`config.mk`:
```
export PLATFORM = asap7
export DESIGN_NAME = blk_3aa4b0
export DESIGN_NICKNAME = d
export VERILOG_FILES = /design/src/rtl/blk_3aa4b0.sv
export SDC_FILE = /design/constraint.sdc
export NUM_CORES = 1
export LEC_CHECK = 0
export ABC_CLOCK_PERIOD_IN_PS = 1260
export BUFFER_PORTS_ARGS = -buffer_cell BUFx2_ASAP7_75t_R
export CORE_MARGIN = 2
export CORE_UTILIZATION = 45
export CORNER = WC
export DETAILED_ROUTE_END_ITERATION = 16
export PLACE_DENSITY = 0.77
export REMOVE_ABC_BUFFERS = 1
export SETUP_SLACK_MARGIN = 20.0
export SLEW_MARGIN = 20
export SYNTH_ARGS = -nofsm -noshare
export SYNTH_HDL_FRONTEND = slang
export SYNTH_SLANG_ARGS = --single-unit
```
`constraint.sdc`:
```
# times in ps, capacitances in fF
create_clock -name bist_clk -period 1260 [get_ports bist_clk]
set_clock_uncertainty 15 [all_clocks]
set_input_delay 63 -clock bist_clk [delete_from_list [all_inputs] [get_ports bist_clk]]
set_output_delay 63 -clock bist_clk [all_outputs]
set_load 1 [all_outputs]
```
`src/rtl/blk_3aa4b0.sv`:
```
// BCAM MBIST fail capture: carries issue-cycle compare info down to the read-data return,
// flags mismatches and logs sticky / first-fail / saturating-count results for readout.
module blk_3aa4b0 #(
    parameter int unsigned RF_ENTRIES = 128,
    parameter int unsigned RF_DWIDTH  = 72,
    parameter int unsigned RF_AWIDTH  = 7,
    parameter int unsigned RD_PORTS   = 1,
    parameter int unsigned RD_LATENCY = 2,
    parameter int unsigned CNT_WIDTH  = 8
) (
    input  logic                                bist_clk,
    input  logic                                bist_rst,
    input  logic                                BIST_ARM,
    input  logic                                BIST_CMP_EN,
    input  logic                                BIST_CM_MODE_RF_IN,
    input  logic [RF_AWIDTH-1:0]                BIST_RD_ADDR_RF_IN_P0,
    input  logic [RF_DWIDTH-1:0]                BIST_EXP_DATA,
    input  logic [RD_PORTS-1:0][RF_DWIDTH-1:0]  RD_DATA_RF_OUT,
    output logic                                FAIL_STICKY,
    output logic [RD_PORTS-1:0]                 FAIL_PORT_MASK,
    output logic                                FIRST_FAIL_VALID,
    output logic [RF_AWIDTH-1:0]                FIRST_FAIL_ADDR,
    output logic                                FIRST_FAIL_CM,
    output logic [RF_DWIDTH-1:0]                FIRST_FAIL_SYND,
    output logic [CNT_WIDTH-1:0]                FAIL_COUNT,
    output logic                                FAIL_OVF
);

    // Out-of-range addresses are still compared; the entry count only bounds the address space.
    if (RD_LATENCY < 1 || RF_ENTRIES > (1 << RF_AWIDTH)) begin : g_bad_params
        $error("blk_3aa4b0: RD_LATENCY must be >= 1 and RF_ENTRIES must fit RF_AWIDTH");
    end

    typedef enum logic [1:0] {
        ST_IDLE,
        ST_ARMED,
        ST_LOGGED,
        ST_SAT
    } state_t;

    localparam logic [CNT_WIDTH-1:0] CNT_MAX = '1;

    state_t state_q, state_d;

    logic [RD_LATENCY-1:0]                vld_q,  vld_d;
    logic [RD_LATENCY-1:0]                cm_q,   cm_d;
    logic [RD_LATENCY-1:0][RF_AWIDTH-1:0] addr_q, addr_d;
    logic [RD_LATENCY-1:0][RF_DWIDTH-1:0] exp_q,  exp_d;

    logic                 sticky_q,  sticky_d;
    logic [RD_PORTS-1:0]  mask_q,    mask_d;
    logic [RF_AWIDTH-1:0] ff_addr_q, ff_addr_d;
    logic                 ff_cm_q,   ff_cm_d;
    logic [RF_DWIDTH-1:0] ff_synd_q, ff_synd_d;
    logic [CNT_WIDTH-1:0] count_q,   count_d;
    logic                 ovf_q,     ovf_d;

    logic [RF_DWIDTH-1:0] mis;
    logic [RF_DWIDTH-1:0] synd_c;
    logic [RD_PORTS-1:0]  port_fail_c;
    logic                 cycle_fail;

    // Stage 0 always accepts the strobe, even in the ARM cycle; ARM only kills older stages.
    always_comb begin
        vld_d  = '0;
        cm_d   = '0;
        addr_d = '0;
        exp_d  = '0;
        vld_d[0]  = BIST_CMP_EN;
        cm_d[0]   = BIST_CM_MODE_RF_IN;
        addr_d[0] = BIST_RD_ADDR_RF_IN_P0;
        exp_d[0]  = BIST_EXP_DATA;
        for (int unsigned i = 1; i < RD_LATENCY; i++) begin
            vld_d[i]  = vld_q[i-1] & ~BIST_ARM;
            cm_d[i]   = cm_q[i-1];
            addr_d[i] = addr_q[i-1];
            exp_d[i]  = exp_q[i-1];
        end
    end

    always_comb begin
        mis         = '0;
        synd_c      = '0;
        port_fail_c = '0;
        for (int unsigned p = 0; p < RD_PORTS; p++) begin
            mis = cm_q[RD_LATENCY-1] ? RD_DATA_RF_OUT[p]
                                     : (RD_DATA_RF_OUT[p] ^ exp_q[RD_LATENCY-1]);
            port_fail_c[p] = |mis;
            synd_c         = synd_c | mis;
        end
        cycle_fail = vld_q[RD_LATENCY-1] && (state_q != ST_IDLE) && (|port_fail_c) && !BIST_ARM;
    end

    always_comb begin
        state_d   = state_q;
        sticky_d  = sticky_q;
        mask_d    = mask_q;
        ff_addr_d = ff_addr_q;
        ff_cm_d   = ff_cm_q;
        ff_synd_d = ff_synd_q;
        count_d   = count_q;
        ovf_d     = ovf_q;
        if (BIST_ARM) begin
            state_d   = ST_ARMED;
            sticky_d  = 1'b0;
            mask_d    = '0;
            ff_addr_d = '0;
            ff_cm_d   = 1'b0;
            ff_synd_d = '0;
            count_d   = '0;
            ovf_d     = 1'b0;
        end else if (cycle_fail) begin
            sticky_d = 1'b1;
            mask_d   = mask_q | port_fail_c;
            if (count_q == CNT_MAX) begin
                ovf_d = 1'b1;
            end else begin
                count_d = count_q + 1'b1;
            end
            case (state_q)
                ST_ARMED: begin
                    state_d   = ST_LOGGED;
                    ff_addr_d = addr_q[RD_LATENCY-1];
                    ff_cm_d   = cm_q[RD_LATENCY-1];
                    ff_synd_d = synd_c;
                end
                ST_LOGGED: begin
                    if (count_q == CNT_MAX) begin
                        state_d = ST_SAT;
                    end
                end
                default: ;
            endcase
        end
    end

    always_ff @(posedge bist_clk or posedge bist_rst) begin
        if (bist_rst) begin
            state_q   <= ST_IDLE;
            vld_q     <= '0;
            cm_q      <= '0;
            addr_q    <= '0;
            exp_q     <= '0;
            sticky_q  <= 1'b0;
            mask_q    <= '0;
            ff_addr_q <= '0;
            ff_cm_q   <= 1'b0;
            ff_synd_q <= '0;
            count_q   <= '0;
            ovf_q     <= 1'b0;
        end else begin
            state_q   <= state_d;
            vld_q     <= vld_d;
            cm_q      <= cm_d;
            addr_q    <= addr_d;
            exp_q     <= exp_d;
            sticky_q  <= sticky_d;
            mask_q    <= mask_d;
            ff_addr_q <= ff_addr_d;
            ff_cm_q   <= ff_cm_d;
            ff_synd_q <= ff_synd_d;
            count_q   <= count_d;
            ovf_q     <= ovf_d;
        end
    end

    assign FAIL_STICKY      = sticky_q;
    assign FAIL_PORT_MASK   = mask_q;
    assign FIRST_FAIL_VALID = (state_q == ST_LOGGED) || (state_q == ST_SAT);
    assign FIRST_FAIL_ADDR  = ff_addr_q;
    assign FIRST_FAIL_CM    = ff_cm_q;
    assign FIRST_FAIL_SYND  = ff_synd_q;
    assign FAIL_COUNT       = count_q;
    assign FAIL_OVF         = ovf_q;

endmodule
```
==> flow_summary.toml, run 1 <==
[synthesis]
ys_seq_elements = 255
ys_warn_count = 1
netlist_instances = 1195
avgSynthCellArea_um2 = 0.1514
syn_area_um2 = 181.0
ys_seq_area_share_pct = 53.42
synth.distinct_cells = 35

[critical_path]
cp_common_cell = "OA211x2"
path_delay_family = "buffers and inverters"
crit_path_end_kind = "flop"
crit_fanout = 64
crit_required_ps = 1361
cp_num_buf_inv = 3
start_kind = "flop"
path_cells = "INVx3 -> BUFx2 -> NOR2x1 -> XNOR2x2 -> OA211x2 -> AND5x1 -> NAND3x1 -> OA211x2 -> BUFx5 -> OR2x2 -> OA211x2"
crit_arrival_ps = 1050
cp_slowest_cell = "BUFx2"
path_class = "flop to flop"
critPathMaxStageDelay_ps = 126

[power]
power_switching_w = 0.0001120
p_int_w = 0.0002878
power_leakage_nw = 2361
power_density_mw_per_mm2 = 1629
combPwrFrac_pct = 22.7
power_w = 0.0004022
switching_share_pct = 27.86
vdd_drop_max_uv = 675.9
pwr-share-clk_pct = 38.5
pwr-share-seq_pct = 38.9

[global_route]
overflow = 0
grt_pass1_vias = 12630
grt_max_degree = 94
grt_use_total_pct = 8.547
grt_pass1_wl_um = 6480

[routing]
drc = 0
firstDrtPassIters = 4
wl_per_cell_um = 2.006
wl_um = 4539
avgViaCountPerCell = 6.084
drt-initial-drc-count = 337
final_antenna_net_count = 0
vias = 13770

[clock_tree]
cts_buffer_depth = 3
clk_latency_ps = 154
cts_made_buffers = 31
cts_tree = "built"
h-tree-depth = 1
ctsRootBufferMaster = "BUFx4"
clkTransAtPathRegs_ps = 25
cts_sinks = 255
cts_setup_buffers = 0

[sta]
fmax_mhz = 1054
fin_crit_sh_pct = 75.30
rsz0062_at_grt = "no"
relSlewSlack_pct = 23.84
worst_pin_slew_ps = 243.7
maxSlewViolCount = 0
fin_ws_ps = 311.2
final_hold_viol_count = 0
min_period_ps = 948.8
setup_viol = 0

[die]
die_area_um2 = 578.5
dieWidth_um = 24.05
coreArea_um2 = 393.8
start_util_pct = 45.95
die_height_um = 24.05
io_pins = 248
num_rows = 73

[finish]
area_growth_pct = 36.42
final_nets = 2256
antenna_cells = 0
drive_gt1_share_pct = 51.25
nFillCells = 1647

[run]
maxCapViolCount = 0

[hold_path]
hp-class = "input port to flop"

[outcome]
status = "finished, final reports clean"

[place]
place_ws_ps = 318.8
dp_hpwl_um = 2765
port_buffers = 247
gp_congestion = 0.5476
==> sequential cells by signal (all words and copies together) (netlist names), 7 cells and up <==
name / flops
addr_d: 7
exp_d: 72
exp_q: 72
addr_q: 7
FAIL_COUNT: 8
FIRST_FAIL_SYND: 72
FIRST_FAIL_ADDR: 7
==> cell usage in the layout (no fill, tap or decap), drive strengths merged <==
master and instances:
OR5 3, NOR2 33, OA21 16, AOI21 12
OAI21 19, AND5 1, AO221 2, AO22 1
DFFASRHQN 255, OA211 108, XNOR2 74, NAND3 1
OA22 1, INV 269, BUF 794, TIEHI 255
AO31 1, AO32 8, AND4 3, OAI22 6
NAND2 79, OR3 15, AND3 39, AOI211 1
XOR2 20, AND2 50, OR2 17, AO21 22
OR4 12
==> metal layers <==
layer	routed length (um)	global-route usage (%)
M7	0	0
M6	0	0
M5	255	3.096
M4	522	3.476
M3	2451	19.26
M2	1310	15.70
==> worst paths after layout <==
kind                                       from                         endpoint  cells past startpoint  slack (ps)
setup / recovery              cm_q[1]$_DFF_PP0_  FIRST_FAIL_SYND[15]$_DFFE_PP0P_                     11         311
hold / removal               RD_DATA_RF_OUT[56]  FIRST_FAIL_SYND[56]$_DFFE_PP0P_                      5          12
setup reg to reg              cm_q[1]$_DFF_PP0_  FIRST_FAIL_SYND[15]$_DFFE_PP0P_                     11         311
min in group asynchronous              bist_rst       FAIL_PORT_MASK$_DFFE_PP0P_                      5          30
hold reg to reg            exp_d[109]$_DFF_PP0_             exp_q[109]$_DFF_PP0_                      1          44
max in group asynchronous              bist_rst              exp_q[87]$_DFF_PP0_                      7         836
==> logic make-up (layout without fill, tap and decap cells) <==
| group | Yosys count | after routing | synth area share [%] |
|---|---|---|---|
| buffers and inverters | 395 | 1063 | 13.29 |
| DFF | 255 | 255 | 53.42 |
| and+or+nand+nor | 253 | 253 | 12.46 |
| AOI/OAI and AO/OA | 197 | 197 | 12.46 |
| xor gates and xnor gates | 94 | 94 | 8.339 |
| other | 1 | 255 | 0.02417 |
==> power by group through the flow <==
stage / clock [W] / combinational (W) / sequential [W]
3_3_place_gp: 0 / 0.0000673 / 0.000159
4_1_cts: 0.000155 / 0.0000833 / 0.000156
5_1_grt: 0.000163 / 0.0000958 / 0.000157
3_5_place_dp: 0 / 0.0000683 / 0.000159
6_report: 0.000155 / 0.0000911 / 0.000156
2_1_floorplan: 0 / 0.0000494 / 0.000161
==> worst register-to-register path, stage by stage (launching register included) <==
cell,delay (ps)
DFFASRHQNx1,110
INVx3,78
BUFx2,129
NOR2x1,59
XNOR2x2,51
OA211x2,54
AND5x1,44
NAND3x1,31
OA211x2,90
BUFx5,116
OR2x2,97
OA211x2,39
==> through the flow <==
step	TNS (ps)	area (um2)	hold slack [ps]	util, %	std cells
after global routing	0	246.9	0.6784	62.68	2263
after detailed placement	0	203.0	52.64	51.54	1722
after floorplan	-42428	179.7	29.14	-	1321
after CTS	0	236.6	-59.19	60.09	2128
final	0	246.9	11.62	62.68	2263
after global placement	0	203.0	52.22	51.54	1722
==> timing repair <==
action	in CTS	in global routing
endpoints found under the hold margin	219	48
gates resized for setup	0	0
hold buffers	356	134
==> synth_stat cells (all sizes together) <==
library cell | count | area, um2
OA22 | 1 | 0.1458
OA21 | 16 | 1.633
AND3 | 39 | 3.412
OAI21 | 19 | 2.216
NAND3 | 1 | 0.1604
TIEHI | 1 | 0.04374
AO221 | 2 | 0.2916
AOI21 | 12 | 1.400
AO21 | 22 | 1.925
BUF | 128 | 12.35
OR3 | 15 | 1.312
NAND2 | 79 | 6.911
AO31 | 1 | 0.2333
OA211 | 108 | 12.60
OR2 | 17 | 1.487
AOI211 | 1 | 0.1750
AND4 | 3 | 0.3062
AND5 | 1 | 0.1166
OR4 | 12 | 1.225
AO32 | 8 | 0.9331
AO22 | 1 | 0.1312
OAI22 | 6 | 0.8748
AND2 | 50 | 4.374
INV | 267 | 11.71
NOR2 | 33 | 2.887
XNOR2 | 74 | 11.88
XOR2 | 20 | 3.208
OR5 | 3 | 0.3499
DFFASRHQN | 255 | 96.67
==> final cells by class <==
type                            count  area [um2]  share of cell area [%]
Clock buffer                       48       7.552                   3.059
Clock inverter                      2      0.1604                 0.06497
Inverter                          267       11.78                   4.772
Multi-Input combinational cell    544       60.19                   24.38
Sequential cell                   255       96.67                   39.16
Tap cell                          146       4.257                   1.725
Tie cell                          255       11.15                   4.518
Timing Repair Buffer              746       55.10                   22.32
Power figures use the tool's default switching activity.
==> run 2, diff against run 1 <==
--- a/config.mk
+++ b/config.mk
@@ -5,13 +5,13 @@
 export SDC_FILE = /design/constraint.sdc
 export NUM_CORES = 1
 export LEC_CHECK = 0
-export ABC_CLOCK_PERIOD_IN_PS = 1260
+export ABC_CLOCK_PERIOD_IN_PS = 960
 export BUFFER_PORTS_ARGS = -buffer_cell BUFx2_ASAP7_75t_R
 export CORE_MARGIN = 2
 export CORE_UTILIZATION = 45
 export CORNER = WC
 export DETAILED_ROUTE_END_ITERATION = 16
-export PLACE_DENSITY = 0.77
+export PLACE_DENSITY = 0.75
 export REMOVE_ABC_BUFFERS = 1
 export SETUP_SLACK_MARGIN = 20.0
 export SLEW_MARGIN = 20
==> constraint.sdc (replaced) <==
# times in ps, capacitances in fF
create_clock -name bist_clk -period 960 [get_ports bist_clk]
set_clock_uncertainty 15 [all_clocks]
set_input_delay 48 -clock bist_clk [delete_from_list [all_inputs] [get_ports bist_clk]]
set_output_delay 48 -clock bist_clk [all_outputs]
set_load 1 [all_outputs]
==> run 2 against run 1 <==
  * Critical path depth is 1 higher
  * Global-route usage is 0.15 points lower
  * Core utilization is 2.6 points higher
  * Combinational power is 39% higher
  * Register-to-register slack worse by 220 ps
  * Total power is 35% higher
  * Clock-buffer cell count is 5 higher
  * Wire length is 6.6% higher
  * Sequential share of layout area is 1.6 points lower
  * Final cell count is 6.1% higher
  * Fmax is 9.4% higher
  * Via count is 5.9% higher
  * Largest power group is now clock
==> flow_summary.toml, run 2 (synthesis gave the netlist of run 1 again) <==
[hold_path]
min_to = "exp_d[78]$_DFF_PP0_"
min_delay_path_depth = 6
worstHoldStart = "BIST_EXP_DATA[6]"
hp-class = "input port to flop"

[power]
pwr-share-seq_pct = 37.8
power_leakage_nw = 2502
switching_share_pct = 27.98
combPwrFrac_pct = 23.5
pwr-share-clk_pct = 38.7
power_density_mw_per_mm2 = 2106
vdd_drop_max_uv = 934.0
p_int_w = 0.0003876
power_switching_w = 0.0001515

[global_route]
overflow = 0
grt_pass1_vias = 12500
grt_max_degree = 94
grt_pass1_wl_um = 6424
grt_use_total_pct = 8.398

[sta]
min_period_ps = 867.5
rsz0062_at_grt = "no"
relSlewSlack_pct = 24.93
final_hold_viol_count = 0
whs_ps = 12.52
worst_pin_slew_ps = 240.2
fin_tns_setup_ps = 0
fin_ws_ps = 92.47
setup_viol = 0
maxSlewViolCount = 0
fin_crit_sh_pct = 90.37
fmax_mhz = 1153

[finish]
antenna_cells = 0
final_common_cell = "BUFx2"
drive_gt1_share_pct = 54.24
area_growth_pct = 42.15
nFillCells = 1617
final_core_util_pct = 65.32
final_nets = 2389
layout_common_cells = "880 x BUFx2, 264 x INVx1, 255 x DFFASRHQNx1, 255 x TIEHIx1, 108 x OA211x2"

[critical_path]
crit_fanout = 46
reg2reg_from = "cm_q[1]$_DFF_PP0_"
r2r_end = "FIRST_FAIL_SYND[15]$_DFFE_PP0P_"
start_kind = "flop"
crit_path_end_kind = "flop"
crit_arrival_ps = 987
path_class = "flop to flop"
regToRegSetupSlack_ps = 92
crit_required_ps = 1080
r2r_cells = 12

[outcome]
status = "finished, final reports clean"

[clock_tree]
h-tree-depth = 1
cts_made_buffers = 31
cts_tree = "built"
cts_buffer_depth = 3
cts_sinks = 255
clk_latency_ps = 158
clkTransAtPathRegs_ps = 24
ctsRootBufferMaster = "BUFx4"

[die]
num_rows = 73
die_height_um = 24.05
die_area_um2 = 578.5
start_util_pct = 45.95
dieWidth_um = 24.05
io_pins = 248
coreArea_um2 = 393.8

[routing]
final_antenna_net_count = 0
firstDrtPassIters = 4
drt-initial-drc-count = 298
vias = 14590
avgViaCountPerCell = 6.075
wl_um = 4838
m4_length_um = 548
maxUsedRoutingLayer = "M7"
m2_length_um = 1434
drc = 0
m3_length_um = 2626
wl_per_cell_um = 2.015

[run]
maxCapViolCount = 0

[place]
dp_hpwl_um = 2769
gp_congestion = 0.5516
port_buffers = 247
place_ws_ps = 121.6
## run 2: critical path, cell delays in order (launching register included)
cell and delay [ps]:
DFFASRHQNx1 104, BUFx6f 40, BUFx16f 39, BUFx16f 45, AND3x1 62, OA211x2 47
OAI22x1 19, OR5x1 83, OR4x1 60, OA211x2 85, BUFx6f 62, OR2x2 59
OA211x2 53
## run 2: worst max path at each step
stage,slack [ps],to,cells past startpoint,start
finish,92,FIRST_FAIL_SYND[15]$_DFFE_PP0P_,12,cm_q[1]$_DFF_PP0_
global placement,130,FIRST_FAIL_SYND[36]$_DFFE_PP0P_,10,cm_q[1]$_DFF_PP0_
floorplan,-678,FIRST_FAIL_SYND[15]$_DFFE_PP0P_,9,cm_q[1]$_DFF_PP0_
global route,80,FIRST_FAIL_SYND[15]$_DFFE_PP0P_,11,cm_q[1]$_DFF_PP0_
detailed placement,122,FIRST_FAIL_SYND[36]$_DFFE_PP0P_,10,cm_q[1]$_DFF_PP0_
CTS,111,FIRST_FAIL_SYND[37]$_DFFE_PP0P_,10,cm_q[1]$_DFF_PP0_
## run 2: area by class of cell
type | instances | area (um2) | area share, %
clock buffers | 53 | 7.946 | 3.089
clock inverters | 2 | 0.1458 | 0.05668
inverters | 267 | 11.78 | 4.580
multi-input cells | 544 | 60.19 | 23.40
flip-flops and latches | 255 | 96.67 | 37.58
well taps | 146 | 4.257 | 1.655
tie cells | 255 | 11.15 | 4.336
repair buffers | 879 | 65.09 | 25.30
## run 2: power by group through the flow
| stage | Sequential, W | Combinational (W) | Clock, W |
|---|---|---|---|
| CTS | 0.000205 | 0.000110 | 0.000209 |
| floorplan | 0.000211 | 0.0000646 | 0 |
| global placement | 0.000208 | 0.0000884 | 0 |
| finish | 0.000205 | 0.000127 | 0.000210 |
| global route | 0.000206 | 0.000133 | 0.000220 |
| detailed placement | 0.000209 | 0.0000896 | 0 |
## run 2: timing repair
item | 4_1_cts | 5_1_grt
hold endpoints to repair | 204 | 73
hold buffers | 360 | 259
setup buffers | 0 | 0
## run 2: per-layer routing
metal  GRT usage (%)  up-vias
M7                 0        -
M6                 0        2
M5             2.340        2
M4             3.251      213
M3             18.83     1019
M2             16.33     7890
M1                 -     5460
## run 2: metrics by stage
stage	total power, W	instances	area, um2
after floorplan	0.0002759	1321	179.7
after global placement	0.0002967	1725	203.3
after detailed placement	0.0002982	1725	203.3
after CTS	0.0005228	2140	237.7
after global routing	0.0005588	2401	257.2
final	0.0005417	2401	257.2
==> run 3, diff against run 2 <==
--- a/config.mk
+++ b/config.mk
@@ -12,6 +12,7 @@
 export CORNER = WC
 export DETAILED_ROUTE_END_ITERATION = 16
 export PLACE_DENSITY = 0.75
+export RECOVER_POWER = 25
 export REMOVE_ABC_BUFFERS = 1
 export SETUP_SLACK_MARGIN = 20.0
 export SLEW_MARGIN = 20
==> run 3 against run 2 <==
  * Sequential share of layout area barely moved
  * Worst hold slack unchanged
  * Wire length stayed put
  * Flip-flop and latch count stayed put
  * Critical path type unchanged
  * The flow now finishes with violations (max-slew violations)
  * Fmax about the same
  * Sequential power hardly changed
  * Critical endpoint unchanged
  * Final cell count unchanged
  * Highest routed layer unchanged
==> flow_summary.toml, run 3 (synthesis gave the netlist of run 1 again) <==
[outcome]
status = "finished with violations"
violations = "max-slew violations"

[routing]
wl_per_cell_um = 2.015
firstDrtPassIters = 4
drt-initial-drc-count = 303
drc = 0
vias = 14580
wl_um = 4838
m3_length_um = 2626
final_antenna_net_count = 0
m4_length_um = 547
avgViaCountPerCell = 6.073
m2_length_um = 1435

[sta]
min_period_ps = 867.5
relSlewSlack_pct = -51.25
setup_viol = 0
worst_pin_slew_ps = 484.0
fin_crit_sh_pct = 90.37
rsz0062_at_grt = "no"
fmax_mhz = 1153
fin_tns_setup_ps = 0
fin_ws_ps = 92.47
final_hold_viol_count = 0
maxSlewViolCount = 121

[place]
place_ws_ps = 121.6
port_buffers = 247
dp_hpwl_um = 2769
gp_congestion = 0.5516

[critical_path]
path_cells = "BUFx6f -> BUFx16f -> BUFx16f -> AND3x1 -> OA211x2 -> OAI22x1 -> OR5x1 -> OR4x1 -> OA211x2 -> BUFx6f -> OR2x2 -> OA211x2"
crit_path_end_kind = "flop"
critPathMaxStageDelay_ps = 104
crit_required_ps = 1080
r2r_cells = 12
path_class = "flop to flop"
cp_common_cell = "OA211x2"
crit_fanout = 46
crit_arrival_ps = 987
cp_slowest_cell = "DFFASRHQNx1"
start_kind = "flop"

[die]
coreArea_um2 = 393.8
num_rows = 73
io_pins = 248
start_util_pct = 45.95
dieWidth_um = 24.05
die_height_um = 24.05
die_area_um2 = 578.5

[finish]
final_common_cell = "BUFx2"
final_nets = 2389
layout_common_cells = "883 x BUFx2, 265 x INVx1, 255 x DFFASRHQNx1, 255 x TIEHIx1, 108 x OA211x2"
drive_gt1_share_pct = 54.19
final_core_util_pct = 65.26
antenna_cells = 0
area_growth_pct = 42.04

[global_route]
grt_pass1_vias = 12500
grt_use_total_pct = 8.398
grt_pass1_wl_um = 6424
grt_max_degree = 94
overflow = 0

[clock_tree]
ctsHoldBuffers = 360
ctsRootBufferMaster = "BUFx4"
cts_setup_buffers = 0
clkTransAtPathRegs_ps = 24
cts_buffer_depth = 3
cts_tree = "built"
cts_made_buffers = 31
h-tree-depth = 1
cts_sinks = 255
clk_latency_ps = 158

[hold_path]
min_delay_path_depth = 6
hp-class = "input port to flop"

[run]
maxCapViolCount = 0

[power]
vdd_drop_max_uv = 934.0
power_density_mw_per_mm2 = 2107
power_leakage_nw = 2497
[run 3: changes by cell type in the layout (fill, tap and decap cells not counted)]
cell / before / now
BUFx2: 880 / 883
BUFx5: 5 / 3
BUFx6f: 4 / 3
INVx1: 264 / 265
INVx4: 1 / 0
[run 3: metal layers]
metal | global-route usage (%) | vias up | share of wire (%)
M1 | - | 5460 | -
M3 | 18.83 | 1015 | 54
M4 | 3.251 | 213 | 11
M5 | 2.340 | 2 | 4.6
M7 | 0 | - | 0.14
M2 | 16.33 | 7889 | 30
M6 | 0 | 2 | 0
[run 3: critical path: cells and delay by family (launching register included)]
kind                   cells  cell delay (ps)
and+or+nand+nor            4              264
AOI/OAI and AO/OA          4              203
buffers and inverters      4              187
DFF                        1              104
[run 3: power by group]
group	leakage (nW)	switching, W	internal [W]
Sequential	590	0.00000632	0.000198
Clock	148	0.0000877	0.000122
Combinational	1760	0.0000574	0.0000677
[run 3: area by class of cell]
class / instances / area [um2]
flip-flops and latches: 255 / 96.67
fillers: 1624 / 136.8
multi-input cells: 544 / 60.19
clock buffers: 53 / 7.946
clock inverters: 2 / 0.1458
well taps: 146 / 4.257
inverters: 267 / 11.74
tie cells: 255 / 11.15
repair buffers: 879 / 64.92
[run 3: final timing paths]
check | end | start | slack (ps)
setup / recovery | FIRST_FAIL_SYND[15]$_DFFE_PP0P_ | cm_q[1]$_DFF_PP0_ | 92
hold / removal | exp_d[78]$_DFF_PP0_ | BIST_EXP_DATA[6] | 13
setup reg to reg | FIRST_FAIL_SYND[15]$_DFFE_PP0P_ | cm_q[1]$_DFF_PP0_ | 92
hold reg to reg | exp_q[139]$_DFF_PP0_ | exp_d[139]$_DFF_PP0_ | 47
max in group asynchronous | exp_q[88]$_DFF_PP0_ | bist_rst | 655
min in group asynchronous | FIRST_FAIL_SYND[23]$_DFFE_PP0P_ | bist_rst | 77
[run 3: stage by stage]
stage	hold WS (ps)	cell area [um2]	instances	total power (W)
after detailed placement	39.93	203.3	1725	0.0002982
after global placement	39.77	203.3	1725	0.0002967
after floorplan	14.14	179.7	1321	0.0002759
after global routing	0.7640	257.0	2401	0.0005587
final	12.52	257.0	2401	0.0005415
after CTS	-78.68	237.7	2140	0.0005228
